<file path="config.mk">
export PLATFORM = ihp-sg13g2
export DESIGN_NAME = pio_instr_encoder_flat
export DESIGN_NICKNAME = d
export VERILOG_FILES = /design/src/rtl/pio_instr_encoder_if.sv /design/src/rtl/pio_instr_encoder.sv /design/src/flat_wrapper.sv
export SDC_FILE = /design/constraint.sdc
export NUM_CORES = 1
export LEC_CHECK = 0
export BUFFER_PORTS_ARGS = -buffer_cell sg13g2_buf_2
export CAP_MARGIN = 5
export CORE_UTILIZATION = 54
export CTS_BUF_LIST = sg13g2_buf_4 sg13g2_buf_8 sg13g2_buf_16
export DETAILED_ROUTE_END_ITERATION = 8
export PLACE_DENSITY_LB_ADDON = 0.1
export SYNTH_ARGS = -nofsm -noshare
export SYNTH_HDL_FRONTEND = slang
export SYNTH_SLANG_ARGS = --single-unit
</file>
<file path="constraint.sdc">
create_clock -name clk -period 1.8 [get_ports clk]
set_clock_uncertainty 0.1 [all_clocks]
set_input_delay 0.36 -clock clk [delete_from_list [all_inputs] [get_ports clk]]
set_output_delay 0.36 -clock clk [all_outputs]
set_load 0.01 [all_outputs]
</file>
<file path="src/rtl/pio_instr_encoder_if.sv">
// Decoded-field tuple stream into the PIO instruction encoder (valid/ready handshake).
interface pio_instr_encoder_if;
  logic       in_valid;
  logic       in_ready;
  logic [2:0] in_op;
  logic [2:0] in_op1;
  logic [4:0] in_op2;
  logic [4:0] in_delay;
  logic [4:0] in_side_set;
  logic       in_side_en;

  modport master (
    output in_valid, in_op, in_op1, in_op2, in_delay, in_side_set, in_side_en,
    input  in_ready
  );

  modport slave (
    input  in_valid, in_op, in_op1, in_op2, in_delay, in_side_set, in_side_en,
    output in_ready
  );
endinterface

</file>
<file path="src/rtl/pio_instr_encoder.sv">
// Packs decoded PIO fields into 16-bit instruction words and streams them into
// the instruction memory write port over a base/length load session.
module pio_instr_encoder #(
  parameter int unsigned MEM_DEPTH = 32,
  parameter int unsigned ADDR_W    = 5
) (
  input  logic                clk,
  input  logic                reset_n,
  input  logic [2:0]          sideset_bits,
  input  logic                sideset_enable_bit,
  input  logic                start,
  input  logic [ADDR_W-1:0]   base_addr,
  input  logic [ADDR_W:0]     length,
  pio_instr_encoder_if.slave  in_if,
  output logic                mem_we,
  output logic [ADDR_W-1:0]   mem_addr,
  output logic [15:0]         mem_wdata,
  output logic                busy,
  output logic                done,
  output logic                err_overflow,
  output logic                err_config,
  output logic [ADDR_W-1:0]   err_index
);

  localparam int unsigned LEN_W = ADDR_W + 1;

  typedef enum logic [1:0] {
    S_IDLE = 2'd0,
    S_LOAD = 2'd1,
    S_DONE = 2'd2
  } state_e;

  state_e             state_q, state_d;
  logic [ADDR_W-1:0]  base_q, base_d;
  logic [ADDR_W-1:0]  idx_q, idx_d;
  logic [LEN_W-1:0]   rem_q, rem_d;
  logic [2:0]         cfg_bits_q, cfg_bits_d;
  logic               cfg_en_q, cfg_en_d;
  logic               in_ready_q, in_ready_d;
  logic               mem_we_q, mem_we_d;
  logic [ADDR_W-1:0]  mem_addr_q, mem_addr_d;
  logic [15:0]        mem_wdata_q, mem_wdata_d;
  logic               busy_q, busy_d;
  logic               done_q, done_d;
  logic               err_ovf_q, err_ovf_d;
  logic               err_cfg_q, err_cfg_d;
  logic [ADDR_W-1:0]  err_idx_q, err_idx_d;

  // Field encoding against the configuration latched at session start.
  logic [2:0]  delay_bits_c;
  logic [2:0]  sv_w_c;
  logic [4:0]  delay_mask_c;
  logic [4:0]  sv_mask_c;
  logic [4:0]  side_m_c;
  logic [4:0]  field_c;
  logic        ovf_c;
  logic [15:0] word_c;

  always_comb begin
    delay_bits_c = 3'(3'd5 - cfg_bits_q);
    sv_w_c       = 3'(cfg_bits_q - 3'(cfg_en_q));
    delay_mask_c = 5'(5'h1f >> cfg_bits_q);
    sv_mask_c    = 5'((6'd1 << sv_w_c) - 6'd1);
    side_m_c     = in_if.in_side_set & sv_mask_c;
    field_c      = (cfg_en_q ? {in_if.in_side_en, 4'b0000} : 5'b00000)
                 | 5'(side_m_c << delay_bits_c)
                 | (in_if.in_delay & delay_mask_c);
    ovf_c        = (|(in_if.in_delay & ~delay_mask_c)) | (|(in_if.in_side_set & ~sv_mask_c));
    word_c       = {in_if.in_op, field_c, in_if.in_op1, in_if.in_op2};
  end

  logic cfg_legal_c;
  logic len_legal_c;
  logic accept_c;

  assign cfg_legal_c = (sideset_bits <= 3'd5) && !(sideset_enable_bit && (sideset_bits == 3'd0));
  assign len_legal_c = (length != '0) && (length <= LEN_W'(MEM_DEPTH));
  assign accept_c    = in_if.in_valid && in_ready_q;

  always_comb begin
    state_d     = state_q;
    base_d      = base_q;
    idx_d       = idx_q;
    rem_d       = rem_q;
    cfg_bits_d  = cfg_bits_q;
    cfg_en_d    = cfg_en_q;
    in_ready_d  = 1'b0;
    mem_we_d    = 1'b0;
    mem_addr_d  = mem_addr_q;
    mem_wdata_d = mem_wdata_q;
    busy_d      = 1'b0;
    done_d      = 1'b0;
    err_ovf_d   = err_ovf_q;
    err_cfg_d   = err_cfg_q;
    err_idx_d   = err_idx_q;

    unique case (state_q)
      S_IDLE: begin
        if (start) begin
          if (cfg_legal_c && len_legal_c) begin
            state_d    = S_LOAD;
            base_d     = base_addr;
            idx_d      = '0;
            rem_d      = length;
            cfg_bits_d = sideset_bits;
            cfg_en_d   = sideset_enable_bit;
            err_ovf_d  = 1'b0;
            err_cfg_d  = 1'b0;
            err_idx_d  = '0;
            busy_d     = 1'b1;
            in_ready_d = 1'b1;
          end else begin
            err_cfg_d = 1'b1;
          end
        end
      end

      S_LOAD: begin
        busy_d = 1'b1;
        if (accept_c) begin
          mem_we_d    = 1'b1;
          mem_addr_d  = ADDR_W'(base_q + idx_q);
          mem_wdata_d = word_c;
          idx_d       = ADDR_W'(idx_q + ADDR_W'(1));
          rem_d       = LEN_W'(rem_q - LEN_W'(1));
          if (ovf_c) begin
            err_ovf_d = 1'b1;
            if (!err_ovf_q) err_idx_d = idx_q;
          end
        end
        in_ready_d = (rem_d != '0);
        // Remaining hits zero while the last write is on the port; finish next.
        if (rem_q == '0) begin
          state_d    = S_DONE;
          busy_d     = 1'b0;
          done_d     = 1'b1;
          in_ready_d = 1'b0;
        end
      end

      S_DONE: begin
        state_d = S_IDLE;
      end

      default: begin
        state_d = S_IDLE;
      end
    endcase
  end

  always_ff @(posedge clk or negedge reset_n) begin
    if (!reset_n) begin
      state_q     <= S_IDLE;
      base_q      <= '0;
      idx_q       <= '0;
      rem_q       <= '0;
      cfg_bits_q  <= '0;
      cfg_en_q    <= 1'b0;
      in_ready_q  <= 1'b0;
      mem_we_q    <= 1'b0;
      mem_addr_q  <= '0;
      mem_wdata_q <= '0;
      busy_q      <= 1'b0;
      done_q      <= 1'b0;
      err_ovf_q   <= 1'b0;
      err_cfg_q   <= 1'b0;
      err_idx_q   <= '0;
    end else begin
      state_q     <= state_d;
      base_q      <= base_d;
      idx_q       <= idx_d;
      rem_q       <= rem_d;
      cfg_bits_q  <= cfg_bits_d;
      cfg_en_q    <= cfg_en_d;
      in_ready_q  <= in_ready_d;
      mem_we_q    <= mem_we_d;
      mem_addr_q  <= mem_addr_d;
      mem_wdata_q <= mem_wdata_d;
      busy_q      <= busy_d;
      done_q      <= done_d;
      err_ovf_q   <= err_ovf_d;
      err_cfg_q   <= err_cfg_d;
      err_idx_q   <= err_idx_d;
    end
  end

  assign in_if.in_ready = in_ready_q;
  assign mem_we         = mem_we_q;
  assign mem_addr       = mem_addr_q;
  assign mem_wdata      = mem_wdata_q;
  assign busy           = busy_q;
  assign done           = done_q;
  assign err_overflow   = err_ovf_q;
  assign err_config     = err_cfg_q;
  assign err_index      = err_idx_q;

endmodule

</file>
<file path="src/flat_wrapper.sv">
// flat-port wrapper written by rule: the top's interface ports become plain ports
module pio_instr_encoder_flat 
#(
  parameter int unsigned MEM_DEPTH = 32,
  parameter int unsigned ADDR_W    = 5
)
  (clk, reset_n, sideset_bits, sideset_enable_bit, start, base_addr, length, mem_we, mem_addr, mem_wdata, busy, done, err_overflow, err_config, err_index, in_if_in_valid, in_if_in_op, in_if_in_op1, in_if_in_op2, in_if_in_delay, in_if_in_side_set, in_if_in_side_en, in_if_in_ready);
  pio_instr_encoder_if in_if_i ();
  input  logic clk;
  input  logic reset_n;
  input  logic [2:0] sideset_bits;
  input  logic sideset_enable_bit;
  input  logic start;
  input  logic [ADDR_W-1:0] base_addr;
  input  logic [ADDR_W:0] length;
  output logic mem_we;
  output logic [ADDR_W-1:0] mem_addr;
  output logic [15:0] mem_wdata;
  output logic busy;
  output logic done;
  output logic err_overflow;
  output logic err_config;
  output logic [ADDR_W-1:0] err_index;
  input wire logic [$bits(in_if_i.in_valid)-1:0] in_if_in_valid;
  input wire logic [$bits(in_if_i.in_op)-1:0] in_if_in_op;
  input wire logic [$bits(in_if_i.in_op1)-1:0] in_if_in_op1;
  input wire logic [$bits(in_if_i.in_op2)-1:0] in_if_in_op2;
  input wire logic [$bits(in_if_i.in_delay)-1:0] in_if_in_delay;
  input wire logic [$bits(in_if_i.in_side_set)-1:0] in_if_in_side_set;
  input wire logic [$bits(in_if_i.in_side_en)-1:0] in_if_in_side_en;
  output wire logic [$bits(in_if_i.in_ready)-1:0] in_if_in_ready;
  assign in_if_i.in_valid = in_if_in_valid;
  assign in_if_i.in_op = in_if_in_op;
  assign in_if_i.in_op1 = in_if_in_op1;
  assign in_if_i.in_op2 = in_if_in_op2;
  assign in_if_i.in_delay = in_if_in_delay;
  assign in_if_i.in_side_set = in_if_in_side_set;
  assign in_if_i.in_side_en = in_if_in_side_en;
  assign in_if_in_ready = in_if_i.in_ready;
  pio_instr_encoder #(.MEM_DEPTH(MEM_DEPTH), .ADDR_W(ADDR_W)) u_core (.clk(clk), .reset_n(reset_n), .sideset_bits(sideset_bits), .sideset_enable_bit(sideset_enable_bit), .start(start), .base_addr(base_addr), .length(length), .in_if(in_if_i), .mem_we(mem_we), .mem_addr(mem_addr), .mem_wdata(mem_wdata), .busy(busy), .done(done), .err_overflow(err_overflow), .err_config(err_config), .err_index(err_index));
endmodule
</file>
<file path="ihp-sg13g2_excerpts/config.mk">
# Excerpt of ihp-sg13g2/config.mk
# A value set with ?= is a default, which the design's own settings replace.
export DONT_USE_CELLS += \
sg13g2_lgcp_1 \
sg13g2_sighold \
sg13g2_slgcp_1 \
sg13g2_dfrbp_2
export CORE_MARGIN ?= 17.5
export PLACE_DENSITY ?= 0.65
export MIN_ROUTING_LAYER    ?= Metal2
export MAX_ROUTING_LAYER    ?= Metal5
</file>
<file path="ihp-sg13g2_excerpts/tech.lef">
# Excerpt of ihp-sg13g2/lef/sg13g2_tech.lef
LAYER Metal1
  TYPE ROUTING ;
  DIRECTION HORIZONTAL ;
  PITCH 0.42 ;
  WIDTH 0.16 ;
END Metal1
LAYER Metal2
  TYPE ROUTING ;
  DIRECTION VERTICAL ;
  PITCH 0.48 ;
  WIDTH 0.20 ;
END Metal2
LAYER Metal3
  TYPE ROUTING ;
  DIRECTION HORIZONTAL ;
  PITCH 0.42 ;
  WIDTH 0.20 ;
END Metal3
LAYER Metal4
  TYPE ROUTING ;
  DIRECTION VERTICAL ;
  PITCH 0.48 ;
  WIDTH 0.20 ;
END Metal4
LAYER Metal5
  TYPE ROUTING ;
  DIRECTION HORIZONTAL ;
  PITCH 0.42 ;
  WIDTH 0.20 ;
END Metal5
# Excerpt of ihp-sg13g2/lef/sg13g2_stdcell.lef
SITE CoreSite
  CLASS CORE ;
  SIZE 0.48 BY 3.78 ;
END CoreSite
</file>
<file path="ihp-sg13g2_excerpts/setRC.tcl">
# Excerpt of ihp-sg13g2/setRC.tcl
# kohm/um and pF/um, for estimates until the routed wires are extracted.
set_layer_rc -layer Metal2 -resistance 2.53519E-03 -capacitance 1.69121E-04
set_layer_rc -layer Metal3 -resistance 1.54329E-03 -capacitance 1.82832E-04
set_layer_rc -layer Metal4 -resistance 6.31424E-04 -capacitance 1.66454E-04
set_layer_rc -layer Metal5 -resistance 6.84051E-04 -capacitance 8.57431E-05
set_wire_rc -signal -resistance 2.07259E-03 -capacitance 1.73072E-04
set_wire_rc -clock -resistance 2.48603E-03 -capacitance 1.44812E-04
</file>
<file path="ihp-sg13g2_excerpts/cells.lib">
/* Parts of the Liberty data used for synthesis and timing (excerpt, values as in the source).
   Cells: for some kinds of gate, the type with the most total area after synthesis (run 1). It also
   covers part of the worst setup path after layout (run 1). Delay tables are given for some arcs of
   that path. Of an arc's conditions, only those that set its delay on the path are kept. Further
   tables are examples, with their first few index points only. Everything else is left out. */
/* ihp-sg13g2/lib/sg13g2_stdcell_typ_1p20V_25C.lib */
library (sg13g2_stdcell_typ_1p20V_25C) {
  delay_model : table_lookup;
  capacitive_load_unit (1,pf);
  leakage_power_unit : "1pW";
  time_unit : "1ns";
  voltage_unit : "1V";
  nom_temperature : 25;
  nom_voltage : 1.2;
  operating_conditions (sg13g2_stdcell_typ_1p20V_25C) {
    process : 1;
    temperature : 25;
    voltage : 1.2;
  }
  lu_table_template (TIMING_DELAY_7x7ds1) {
    variable_1 : input_net_transition;
    variable_2 : total_output_net_capacitance;
  }
  power_lut_template (passive_POWER_7x1ds1) {
    variable_1 : input_transition_time;
  }
  cell (sg13g2_a21oi_1) {
    area : 9.072;
    cell_leakage_power : 114.477;
    pin (Y) {
      direction : "output";
      function : "!((A1*A2)+B1)";
      timing () {
        related_pin : "B1";
        timing_sense : negative_unate;
        timing_type : combinational;
        when : "(A1 * !A2)";
        cell_rise (TIMING_DELAY_7x7ds1) {
          index_1 ("0.0186, 0.0966, 0.174, 0.3294, 0.6408, 1.263, 2.5074");
          index_2 ("0.001, 0.0234, 0.039, 0.0648, 0.108, 0.18, 0.3");
          values ( \
            "0.0442518, 0.177882, 0.26846, 0.41776, 0.667508, 1.08338, 1.7764", \
            "0.0714742, 0.213119, 0.303945, 0.453705, 0.703854, 1.11994, 1.81422", \
            "0.0880628, 0.246723, 0.338496, 0.488213, 0.738568, 1.15557, 1.84807", \
            "0.110441, 0.306734, 0.407092, 0.56081, 0.811394, 1.22783, 1.92065", \
            "0.141166, 0.397947, 0.520893, 0.695059, 0.958079, 1.3774, 2.0701", \
            "0.181362, 0.523613, 0.681658, 0.900786, 1.2082, 1.66193, 2.36418", \
            "0.233712, 0.687653, 0.901985, 1.1898, 1.58521, 2.13159, 2.91669" \
          );
        }
      }
    }
    pin (A1) {
      direction : "input";
      capacitance : 0.00301392;
    }
    pin (A2) {
      direction : "input";
      capacitance : 0.00304949;
    }
    pin (B1) {
      direction : "input";
      capacitance : 0.00287829;
    }
  }
  cell (sg13g2_and2_1) {
    area : 9.072;
    pin (X) {
      direction : "output";
      function : "(A*B)";
      timing () {
        related_pin : "B";
        timing_sense : positive_unate;
        timing_type : combinational;
        cell_rise (TIMING_DELAY_7x7ds1) {
          index_1 ("0.0186, 0.0966, 0.174, 0.3294, 0.6408, 1.263, 2.5074");
          index_2 ("0.001, 0.0234, 0.039, 0.0648, 0.108, 0.18, 0.3");
          values ( \
            "0.0708644, 0.139707, 0.183297, 0.254913, 0.374553, 0.573992, 0.906072", \
            "0.101782, 0.171414, 0.21506, 0.286705, 0.406499, 0.60576, 0.938076", \
            "0.12286, 0.19369, 0.237393, 0.309169, 0.428788, 0.628273, 0.960245", \
            "0.153264, 0.226618, 0.270243, 0.341977, 0.461873, 0.661303, 0.993491", \
            "0.194895, 0.275986, 0.319144, 0.390797, 0.510158, 0.709518, 1.04161", \
            "0.249501, 0.343695, 0.388548, 0.460117, 0.57928, 0.778562, 1.11102", \
            "0.321032, 0.436225, 0.485923, 0.559083, 0.679413, 0.879465, 1.2122" \
          );
        }
      }
    }
    pin (A) {
      direction : "input";
      capacitance : 0.00254256;
    }
    pin (B) {
      direction : "input";
      capacitance : 0.00253612;
    }
  }
  cell (sg13g2_dfrbpq_1) {
    area : 48.9888;
    cell_leakage_power : 510.516;
    pin (Q) {
      direction : "output";
      function : "IQ";
    }
    pin (CLK) {
      direction : "input";
      capacitance : 0.00276968;
      internal_power () {
        rise_power (passive_POWER_7x1ds1) {
          index_1 ("0.0186, 0.0966, 0.174");
          values ( \
            "0.0110468, 0.0106605, 0.0106869" \
          );
        }
      }
    }
    pin (D) {
      direction : "input";
      capacitance : 0.00141962;
    }
    pin (RESET_B) {
      direction : "input";
      capacitance : 0.00508666;
    }
    ff (IQ,IQN) {
      clear : "RESET_B'";
      clocked_on : "CLK";
      next_state : "D";
    }
  }
  cell (sg13g2_mux2_1) {
    area : 18.144;
    cell_leakage_power : 246.339;
    pin (X) {
      direction : "output";
      function : "(!S*A0)+(S*A1)";
      timing () {
        related_pin : "S";
        timing_sense : negative_unate;
        timing_type : combinational;
        when : "(A0 * !A1)";
        cell_rise (TIMING_DELAY_7x7ds1) {
          index_1 ("0.0186, 0.0966, 0.174, 0.3294, 0.6408, 1.263, 2.5074");
          index_2 ("0.001, 0.0234, 0.039, 0.0648, 0.108, 0.18, 0.3");
          values ( \
            "0.115562, 0.184804, 0.228487, 0.300162, 0.420002, 0.619189, 0.950864", \
            "0.148863, 0.218209, 0.261906, 0.333675, 0.453421, 0.652689, 0.984593", \
            "0.169573, 0.238893, 0.282511, 0.354227, 0.473924, 0.673092, 1.00505", \
            "0.198968, 0.268352, 0.312032, 0.383808, 0.503451, 0.702602, 1.03451", \
            "0.239616, 0.309238, 0.352924, 0.424786, 0.544443, 0.743686, 1.07545", \
            "0.291374, 0.361519, 0.405289, 0.477068, 0.596893, 0.796155, 1.12786", \
            "0.354329, 0.426147, 0.46997, 0.541779, 0.661602, 0.861093, 1.19323" \
          );
        }
      }
    }
    pin (A0) {
      direction : "input";
      capacitance : 0.00278055;
    }
    pin (A1) {
      direction : "input";
      capacitance : 0.00288461;
    }
    pin (S) {
      direction : "input";
      capacitance : 0.00505031;
    }
  }
  cell (sg13g2_nand2_1) {
    area : 7.2576;
    cell_leakage_power : 81.2456;
    pin (Y) {
      direction : "output";
      function : "!(A*B)";
    }
    pin (A) {
      direction : "input";
      capacitance : 0.00288593;
    }
    pin (B) {
      direction : "input";
      capacitance : 0.00297812;
    }
  }
  cell (sg13g2_o21ai_1) {
    area : 9.072;
    cell_leakage_power : 126.64;
    pin (Y) {
      direction : "output";
      function : "!((A1+A2)*B1)";
    }
    pin (A1) {
      direction : "input";
      capacitance : 0.00337155;
    }
    pin (A2) {
      direction : "input";
      capacitance : 0.0033406;
    }
    pin (B1) {
      direction : "input";
      capacitance : 0.00320963;
    }
  }
}
</file>
Use of the excerpt's cells after synthesis (run 1)
- instances and area (library cell ; number ; area of all instances (µm²)):
    dfrbpq_1 ; 54 ; 2645.4
    mux2_1 ; 24 ; 435.5
    o21ai_1 ; 40 ; 362.9
    a21oi_1 ; 25 ; 226.8
    nand2_1 ; 29 ; 210.5
    and2_1 ; 4 ; 36.3
    other types (25) ; 121 ; 1188.1
    all cells ; 297 ; 5105.4

Worst setup path after layout (run 1), arc by arc
Loads are pin plus wire capacitance. Wire resistance can move a delay away from a plain table lookup.
- kind: register to register
- clock arrival at the launching flip-flop: 0.2251 ns
- arc by arc (library cell ; pins ; transitions ; wire delay to the input (ns) ; slew at the input (ns) ; output load (pF) ; arc delay (ns) ; output arrival (ns)):
    dfrbpq_1 ; CLK to Q ; rise to fall ; 0.0000 ; 0.0462 ; 0.0280 ; 0.2325 ; 0.4576
    nand2b_1 ; A_N to Y ; fall to fall ; 0.0002 ; 0.0916 ; 0.0370 ; 0.2453 ; 0.7031
    a21oi_1 ; B1 to Y ; fall to rise ; 0.0005 ; 0.2178 ; 0.0044 ; 0.1202 ; 0.8237
    nand4_1 ; C to Y ; rise to fall ; 0.0000 ; 0.0932 ; 0.0038 ; 0.1264 ; 0.9501
    a221oi_1 ; C1 to Y ; fall to rise ; 0.0000 ; 0.0826 ; 0.0128 ; 0.1735 ; 1.1236
    and2_1 ; B to X ; rise to rise ; 0.0002 ; 0.2186 ; 0.0145 ; 0.1747 ; 1.2986
    a21oi_2 ; B1 to Y ; rise to fall ; 0.0002 ; 0.0726 ; 0.0245 ; 0.0705 ; 1.3692
    mux2_1 ; S to X ; fall to rise ; 0.0002 ; 0.0927 ; 0.0029 ; 0.1531 ; 1.5225
- arrival time: 1.5226 ns
- data required time: 1.8122 ns
- setup slack: 0.2896 ns

==> results of run 1 <==
## worst register-to-register path, delay by kind of cell (launching register included)
family             cells  stage delay (ps)
muxes                  1              150
and+or+nand+nor        3              550
DFF                    1              230
AOI/OAI and AO/OA      3              360
## cell type report
class	instances	area share [%]
timing repair buffer	105	15.0
inverter	15	1.39
multi-input combinational	212	37.1
sequential	54	44.2
clock buffer	9	2.18
clock inverter	2	0.182
## how the worst max path moves through the flow
stage                            startpoint                    to  slack [ps]  cells past startpoint
after floorplan                   length[3]   u_core.err_index[0]         260                      7
after global placement            length[3]  u_core.cfg_bits_q[0]         130                      9
after detailed placement          length[3]  u_core.cfg_bits_q[1]          90                      9
after CTS                 u_core.state_q[1]   u_core.err_index[0]         300                      7
after global routing      u_core.state_q[1]   u_core.err_index[1]         180                      7
final                     u_core.state_q[1]   u_core.err_index[0]         290                      7
## power groups by stage
stage               registers, mW  logic (mW)  clock network (mW)
detailed placement           2.64        1.65                   0
global placement             2.62        1.60                   0
finish                       2.61        1.65               0.434
global route                 2.67        1.83               0.491
CTS                          2.62        1.66               0.445
floorplan                    2.63        1.08                   0
## per-stage QoR
stage,power (mW),utilization (%),cell area (um^2),instances
floorplan,3.70,-,5110,297
global placement,4.23,63.8,5850,386
detailed placement,4.29,63.8,5850,386
CTS,4.72,65.4,5990,397
global route,4.99,65.4,5990,397
finish,4.70,65.4,5990,397
## routing by layer
layer | vias to the layer above | wire length, um
Metal1 | 1273 | -
Metal2 | 1081 | 5570
Metal3 | 38 | 3990
Metal4 | 0 | 218
Metal5 | - | 0
## kinds of logic after synthesis
kind of cell	count (synthesis)	synth area share (%)
mux	24	8.53
buf+inv	31	4.66
xor+xnor	13	3.70
compound gates	81	15.4
flops	54	51.8
simple gates	94	15.9
## registers in the layout, indices dropped and copies added (netlist names), 2 cells and up
name	cells
u_core.err_index	5
u_core.mem_addr	5
u_core.idx_q	5
u_core.mem_wdata	16
u_core.rem_q	6
u_core.state_q	2
u_core.cfg_bits_q	3
u_core.base_q	5
## cell usage in the layout (no fill, tap or decap)
master and n:
a21o_1 4, a21oi_1 25, a21oi_2 1, a221oi_1 3
a22oi_1 8, and2_1 4, and3_1 1, buf_1 31
buf_2 74, buf_4 9, dfrbpq_1 54, inv_1 16
inv_2 1, mux2_1 24, nand2_1 29, nand2b_1 6
nand2b_2 1, nand3_1 6, nand3b_1 2, nand4_1 4
nor2_1 18, nor2b_1 5, nor3_1 8, nor4_1 1
o21ai_1 40, or2_1 5, or3_1 1, or3_2 1
or4_1 2, xnor2_1 10, xor2_1 3
==> impl_metrics.tcl, run 1 <==
set metrics [dict create \
    ys_top_cells_by_count "54 x dfrbpq_1, 40 x o21ai_1, 29 x nand2_1" \
    startpoint_type "flop" \
    syn2layout_area_growth_pct 17.3 \
    drt_wl_total_um 9780 \
    min_from "u_core.mem_wdata[12]" \
    fmax_mhz 662 \
    finalHoldViolations 0 \
    cts_setup_buffers 0 \
    antenna_left 0 \
    synthMostInstantiatedCell "dfrbpq_1" \
    nets 438 \
    initial_core_util_pct 55.7 \
    grt_pass1_vias 2433 \
    antenna_found_initial 0 \
    power_density_nw_per_um2 784 \
    fin_hold_ws_ps 186 \
    p_comb_share_pct 35.2 \
    grt_max_degree 9 \
    slew_viol_final 0 \
    vdd_drop_max_mv 8.30 \
    hold_class "reg -> reg" \
    max_slew.worst_pin.slew_ps 290 \
    yosys_warnings 1 \
    metal2_usage_pct 20.7 \
    syn-num-nets 338 \
    die-area_um2 17500 \
    cap_violations 0 \
    rsz0062_at_grt "false" \
    port_buffers 72 \
    grt_overflow 0 \
    gr-usage-metal3_pct 11.4 \
    htree_levels 3 \
    p_switching_mw 1.36 \
    r2r_start "u_core.state_q[1]" \
    worstPathArrival_ps 1520 \
    p_sw_share_pct 28.9 \
    holdPathStages 2 \
    via_count 2392 \
    pwr-share-seq_pct 55.6 \
    cp_slowest_cell "nand2b_1" \
    dp_hpwl_um 7940 \
    io_pins 73 \
    synthesis.area_um2 5110 \
    syn_area_per_cell_um2 17.2 \
    ys_ff_latch 54 \
    die_w_um 132 \
    regToRegEndpoint "u_core.err_index[0]" \
    synth_top_area_share_pct 51.8 \
    track_usage_pct 7.77 \
    cts_tree "done" \
    critical_path.max_stage_delay_ps 250 \
    rr_worst_depth 7 \
    status "completed" \
    rows 25 \
    post_cts_resize_count 0 \
    clk_pin_slew_worst_paths_ps 50 \
    wl_per_cell_um 24.6 \
    multi_input_area_um2 2220 \
    min_period_ps 1510 \
    slew_headroom_pct 88.4 \
    die_y_um 132 \
    endpoint_kind "flop" \
    seq_area_frac_synth_pct 51.8 \
    drtIter0Drc 121 \
    dr.pass1.iters 4 \
    worstHoldEndpoint "u_core.mem_wdata[12]" \
    reg2reg_slack_ps 290 \
    layout_setup_ws_ps 290 \
    path_buf_inv 0 \
    setup_tns_ps 0 \
    synthFlopType "dfrbpq_1" \
    metal4_usage_pct 0.215 \
    p_leak_nw 234 \
    yosysTopAreaCell "dfrbpq_1" \
    cp.required_ps 1810 \
    cts_buffer_depth 2 \
    path_cells "nand2b_1 -> a21oi_1 -> nand4_1 -> a221oi_1 -> and2_1 -> a21oi_2 -> mux2_1" \
    n_tap_cell 0 \
    place_ws_ps 92.6 \
    drive_gt1_share_pct 21.9 \
    core-area_um2 9160 \
    drv_fanout 0 \
    p_int_mw 3.34 \
    antennaDiodeCount 0 \
    postCtsHoldBufs 0 \
    crit_fanout 7 \
    register_area_um2 2650 \
    synth.area.top_cells "dfrbpq_1 52%, mux2_1 8.5%, o21ai_1 7.1%, a21oi_1 4.4%, nand2_1 4.1%" \
    post-route-period-util_pct 83.9 \
    synth_cell_types 31 \
    post-route-drc-count 0 \
    critPathKind "reg -> reg" \
    finalSetupViolations 0 \
    netlist_instances 297 \
    crit_family "simple AND/OR/NAND/NOR gates" \
    gp_congestion 0.486 \
    numCtsBuffers 9 \
    via_per_inst 6.03 \
    clock_latency_ps 230 \
    grt_pass1_wl_um 15300 \
    top_usage_layer "Metal2" \
    cts_num_sinks 54 \
    fillCellCount 452 \
    clock_power_share_pct 9.2 \
    clockRootBuffer "buf_4" \
]
No activity file was read; power rests on OpenSTA's default activity.
==> run 2, diff against run 1 <==
CORE_UTILIZATION = 49   (was 54)
clock period = 1.35 ns   (was 1.8 ns; I/O delays follow)
==> run 2 against run 1 <==
Maximum frequency up 16%. Sequential share of layout area fell by 2.1 points. Critical path type unchanged. Setup slack lost 240 ps. Routed wire length increased by 1.7%. Highest routed layer is now Metal5.
==> impl_metrics.tcl, run 2 (synthesized netlist as in run 1, its figures left out) <==
set metrics [dict create \
    dpl-instance-area_um2 6060 \
    die_y_um 137 \
    largest_reg_flops 16 \
    hold_class "in -> reg" \
    critPathKind "reg -> reg" \
    r2r_start "u_core.cfg_bits_q[0]" \
    dp_hpwl_um 7860 \
    startpoint_type "flop" \
    regToRegEndpoint "u_core.err_index[4]" \
    postCtsHoldBufs 0 \
    final_cell_mix "86 x buf_2, 50 x dfrbpq_1, 42 x buf_1" \
    reg2reg_slack_ps 50 \
    min_from "length[5]" \
    post-route-drc-count 0 \
    drtIter0Drc 121 \
    route.metal4.wl_um 199 \
    drive_gt1_share_pct 27.3 \
    wl_per_cell_um 23.4 \
    antenna_found_initial 0 \
    track_usage_pct 7.28 \
    worstHoldEndpoint "u_core.rem_q[5]" \
    fin_area_um2 6310 \
    finalHoldViolations 0 \
    layout_commonest_cell "buf_2" \
    die-area_um2 18800 \
    port_buffers 72 \
    cp.required_ps 1360 \
    finalSetupViolations 0 \
    via_count 2490 \
    antennaDiodeCount 0 \
    wl_metal2_um 5400 \
    dr.pass1.iters 4 \
    rows 26 \
    die_w_um 137 \
    slew_viol_final 0 \
    numCtsBuffers 9 \
    p_leak_nw 263 \
    crit_fanout 6 \
    n_tap_cell 0 \
    setup_tns_ps 0 \
    grt_pass1_wl_um 15900 \
    holdPathStages 3 \
    rsz0062_at_grt "true" \
    core-area_um2 10000 \
    cts_num_sinks 54 \
    slew_headroom_pct 86.7 \
    endpoint_kind "flop" \
    nets 466 \
    htree_levels 3 \
    clk_pin_slew_worst_paths_ps 50 \
    worstPathArrival_ps 1310 \
    grt_max_degree 9 \
    fmax_mhz 767 \
    io_pins 73 \
    cts_buffer_depth 2 \
    grt_overflow 0 \
    min_period_ps 1300 \
    wl_metal3_um 4350 \
    rr_worst_depth 8 \
    gp_congestion 0.501 \
    drt_wl_total_um 9950 \
    max_slew.worst_pin.slew_ps 333 \
    power_density_nw_per_um2 1020 \
    antenna_left 0 \
    clock_latency_ps 230 \
    status "completed" \
    clockRootBuffer "buf_4" \
    vdd_drop_max_mv 8.05 \
    via_per_inst 5.86 \
    post-route-period-util_pct 96.6 \
    initial_core_util_pct 51.1 \
    drv_fanout 0 \
    fillCellCount 546 \
    grt_pass1_vias 2611 \
    cts_tree "done" \
    cap_violations 0 \
    syn2layout_area_growth_pct 23.5 \
]
run 2: changes by cell type in the layout (fill, tap and decap cells not counted), sizes merged:
cell	change
buf	+28
run 2: cell type report:
| cell class | count | area, um^2 | share of cell area [%] |
|---|---|---|---|
| timing repair buffer | 133 | 1170 | 18.5 |
| sequential | 54 | 2650 | 42.1 |
| clock buffer | 9 | 131 | 2.07 |
| clock inverter | 2 | 10.9 | 0.173 |
| inverter | 15 | 83.5 | 1.32 |
| multi-input combinational | 212 | 2260 | 35.9 |
run 2: worst max-delay path by stage:
stage,startpoint,to,cells past startpoint
floorplan,length[3],u_core.err_index[0],7
global placement,length[3],u_core.rem_q[2],9
detailed placement,length[3],u_core.rem_q[5],9
CTS,u_core.cfg_bits_q[1],u_core.err_index[4],8
global route,u_core.cfg_bits_q[0],u_core.err_index[4],8
finish,u_core.cfg_bits_q[0],u_core.err_index[4],8
run 2: timing repair:
action,CTS,global route
resized for setup,2,23
endpoints found under the setup margin,6,28
cloned,0,0
setup buffers,0,2
endpoints found under the hold margin,0,0
pin swaps,1,5
run 2: worst max-delay path, cell delays in order (launching register included):
cell	delay, ps
dfrbpq_2	230
a21o_1	120
a21o_1	110
nand4_1	90
a221oi_1	150
and2_2	160
a21oi_2	50
buf_2	100
o21ai_1	70
run 2: per-stage QoR:
step / power [mW] / worst slack [ps] / hold slack [ps] / util, % / cells
finish: 6.44 / 46.0 / 112 / 63.0 / 425
detailed placement: 5.79 / -185 / 175 / 60.6 / 412
floorplan: 4.94 / -74.1 / 177 / - / 297
CTS: 6.38 / 6.05 / 101 / 62.1 / 423
global route: 6.88 / -68.3 / 91.8 / 63.0 / 425
global placement: 5.75 / -143 / 171 / 60.6 / 412
run 2: layer usage:
metal | vias to the layer above | global-route usage (%) | part of all wire [%]
Metal5 | - | 0 | 0.030
Metal4 | 2 | 0.0245 | 2.0
Metal3 | 41 | 11.4 | 44
Metal2 | 1119 | 18.6 | 54
Metal1 | 1328 | - | -
run 2: power breakdown:
part / internal [mW] / total (mW) / switching (mW)
Combinational: 1.19 / 2.37 / 1.18
Sequential: 3.16 / 3.48 / 0.321
Clock: 0.251 / 0.582 / 0.332
Total: 4.61 / 6.44 / 1.83
==> run 3, diff against run 2 <==
clock period = 1.08 ns   (was 1.35 ns; I/O delays follow)
==> run 3 against run 2 <==
The run now ends with setup timing unresolved. Largest power group unchanged. Via count up 4.8%. Global-route usage increased by 0.31 points. Setup slack got worse by 280 ps. Cell count up 11%. Routed wire length grew 5.4%. Register-to-register slack worse by 280 ps. Clock power increased by 25%. Critical path type unchanged.
==> impl_metrics.tcl, run 3 (synthesized netlist as in run 1, its figures left out) <==
set metrics [dict create \
    status "finished, violations left" \
    violations "setup timing" \
    power_density_nw_per_um2 1240 \
    die-area_um2 18800 \
    grt_pass1_vias 2712 \
    io_pins 73 \
    crit_fanout 6 \
    cts_buffer_depth 2 \
    drive_gt1_share_pct 32.6 \
    port_buffers 72 \
    antennaDiodeCount 0 \
    max_slew.worst_pin.slew_ps 226 \
    cp_slowest_cell "dfrbpq_2" \
    fmax_mhz 763 \
    finalHoldViolations 0 \
    via_per_inst 5.55 \
    placedCellCount 444 \
    layout_setup_ws_ps -231 \
    clockRootBuffer "buf_4" \
    rsz0062_at_grt "true" \
    route.metal4.wl_um 253 \
    grt_overflow 0 \
    antenna_left 0 \
    p_total_mw 8.79 \
    track_usage_pct 7.59 \
    final_cell_mix "92 x buf_2, 65 x buf_1, 50 x dfrbpq_1" \
    gp_congestion 0.498 \
    nets 511 \
    path_common_cell "o21ai_1" \
    die_w_um 137 \
    p_leak_nw 236 \
    rows 26 \
    layout_commonest_cell "buf_2" \
    post-route-drc-count 0 \
    min_period_ps 1310 \
    clock_latency_ps 230 \
    cts_tree "done" \
    endpoint_kind "flop" \
    slew_headroom_pct 91.0 \
    critPathLaunch "u_core.cfg_en_q" \
    min_from "in_if_in_op1[0]" \
    drv_fanout 0 \
    fin_area_um2 7090 \
    hold_class "in -> reg" \
    via_count 2609 \
    post-route-period-util_pct 121 \
    die_y_um 137 \
    setup_tns_ps -6500 \
    dr.pass1.iters 4 \
    grt_max_degree 9 \
    antenna_found_initial 0 \
    syn2layout_area_growth_pct 38.9 \
    core-area_um2 10000 \
    clk_pin_slew_worst_paths_ps 50 \
    dpl-instance-area_um2 6430 \
    crit_family "compound AO/OA/AOI/OAI gates" \
    critical_path.max_stage_delay_ps 220 \
    n_tap_cell 0 \
    grt_pass1_wl_um 16800 \
    wl_per_cell_um 22.3 \
    path_buf_inv 2 \
    worstPathArrival_ps 1310 \
    postCtsHoldBufs 0 \
    cap_violations 0 \
    finalSetupViolations 52 \
    largest_reg_flops 16 \
    cp.required_ps 1080 \
    numCtsBuffers 9 \
    wl_metal3_um 4330 \
    finalNonFillerCells 470 \
    path_cells "buf_1 -> o21ai_1 -> a21o_1 -> nand4_1 -> a221oi_1 -> and2_1 -> a21oi_2 -> buf_2 -> o21ai_1" \
    vdd_drop_max_mv 12.9 \
    cts_num_sinks 54 \
    drtIter0Drc 175 \
    htree_levels 3 \
    dp_hpwl_um 8230 \
    drt_wl_total_um 10500 \
    critPathKind "reg -> reg" \
    initial_core_util_pct 51.1 \
    startpoint_type "flop" \
    slew_viol_final 0 \
    wl_metal2_um 5910 \
    r2r_start "u_core.cfg_en_q" \
]
==> run 3: final timing paths <==
| kind | slack (ps) | to | depth (start not counted) |
|---|---|---|---|
| hold reg to reg | 190 | u_core.mem_addr[0] | 2 |
| min in group asynchronous | 130 | u_core.idx_q[1] | 1 |
| hold / removal | 70 | u_core.mem_wdata[5] | 2 |
| setup / recovery | -230 | u_core.err_index[2] | 9 |
| setup reg to reg | -230 | u_core.err_index[2] | 9 |
| max in group asynchronous | 410 | u_core.mem_wdata[2] | 3 |
==> run 3: layout make-up <==
class / count / area, um^2
fillers: 470 / 2910
flip-flops and latches: 54 / 2650
multi-input cells: 212 / 2340
repair buffers: 178 / 1870
clock buffers: 9 / 131
inverters: 15 / 87.1
clock inverters: 2 / 10.9
==> run 3: repair_timing <==
item                       4_1_cts  5_1_grt
setup buffers                    6       16
pin swaps                       11       19
resized for setup               35       38
setup endpoints to repair       51       52
==> run 3: power breakdown <==
part	total, mW	switching (mW)	internal, mW
combinational	3.73	1.67	2.05
clock	0.729	0.416	0.313
sequential	4.33	0.382	3.95
==> run 3: per-stage QoR <==
stage | setup slack (ps) | utilization, % | hold slack [ps]
after floorplan | -289 | - | 177
after global placement | -380 | 64.3 | 171
after detailed placement | -411 | 64.3 | 175
after CTS | -232 | 68.0 | 59.7
after global routing | -356 | 70.9 | 49.7
final | -231 | 70.9 | 73.9
==> run 3: metal layers <==
layer,global-route usage [%],up-vias,part of all wire [%]
Metal3,11.4,56,41
Metal1,-,1417,-
Metal4,0,0,2.4
Metal2,20.1,1136,56
Metal5,0,-,0
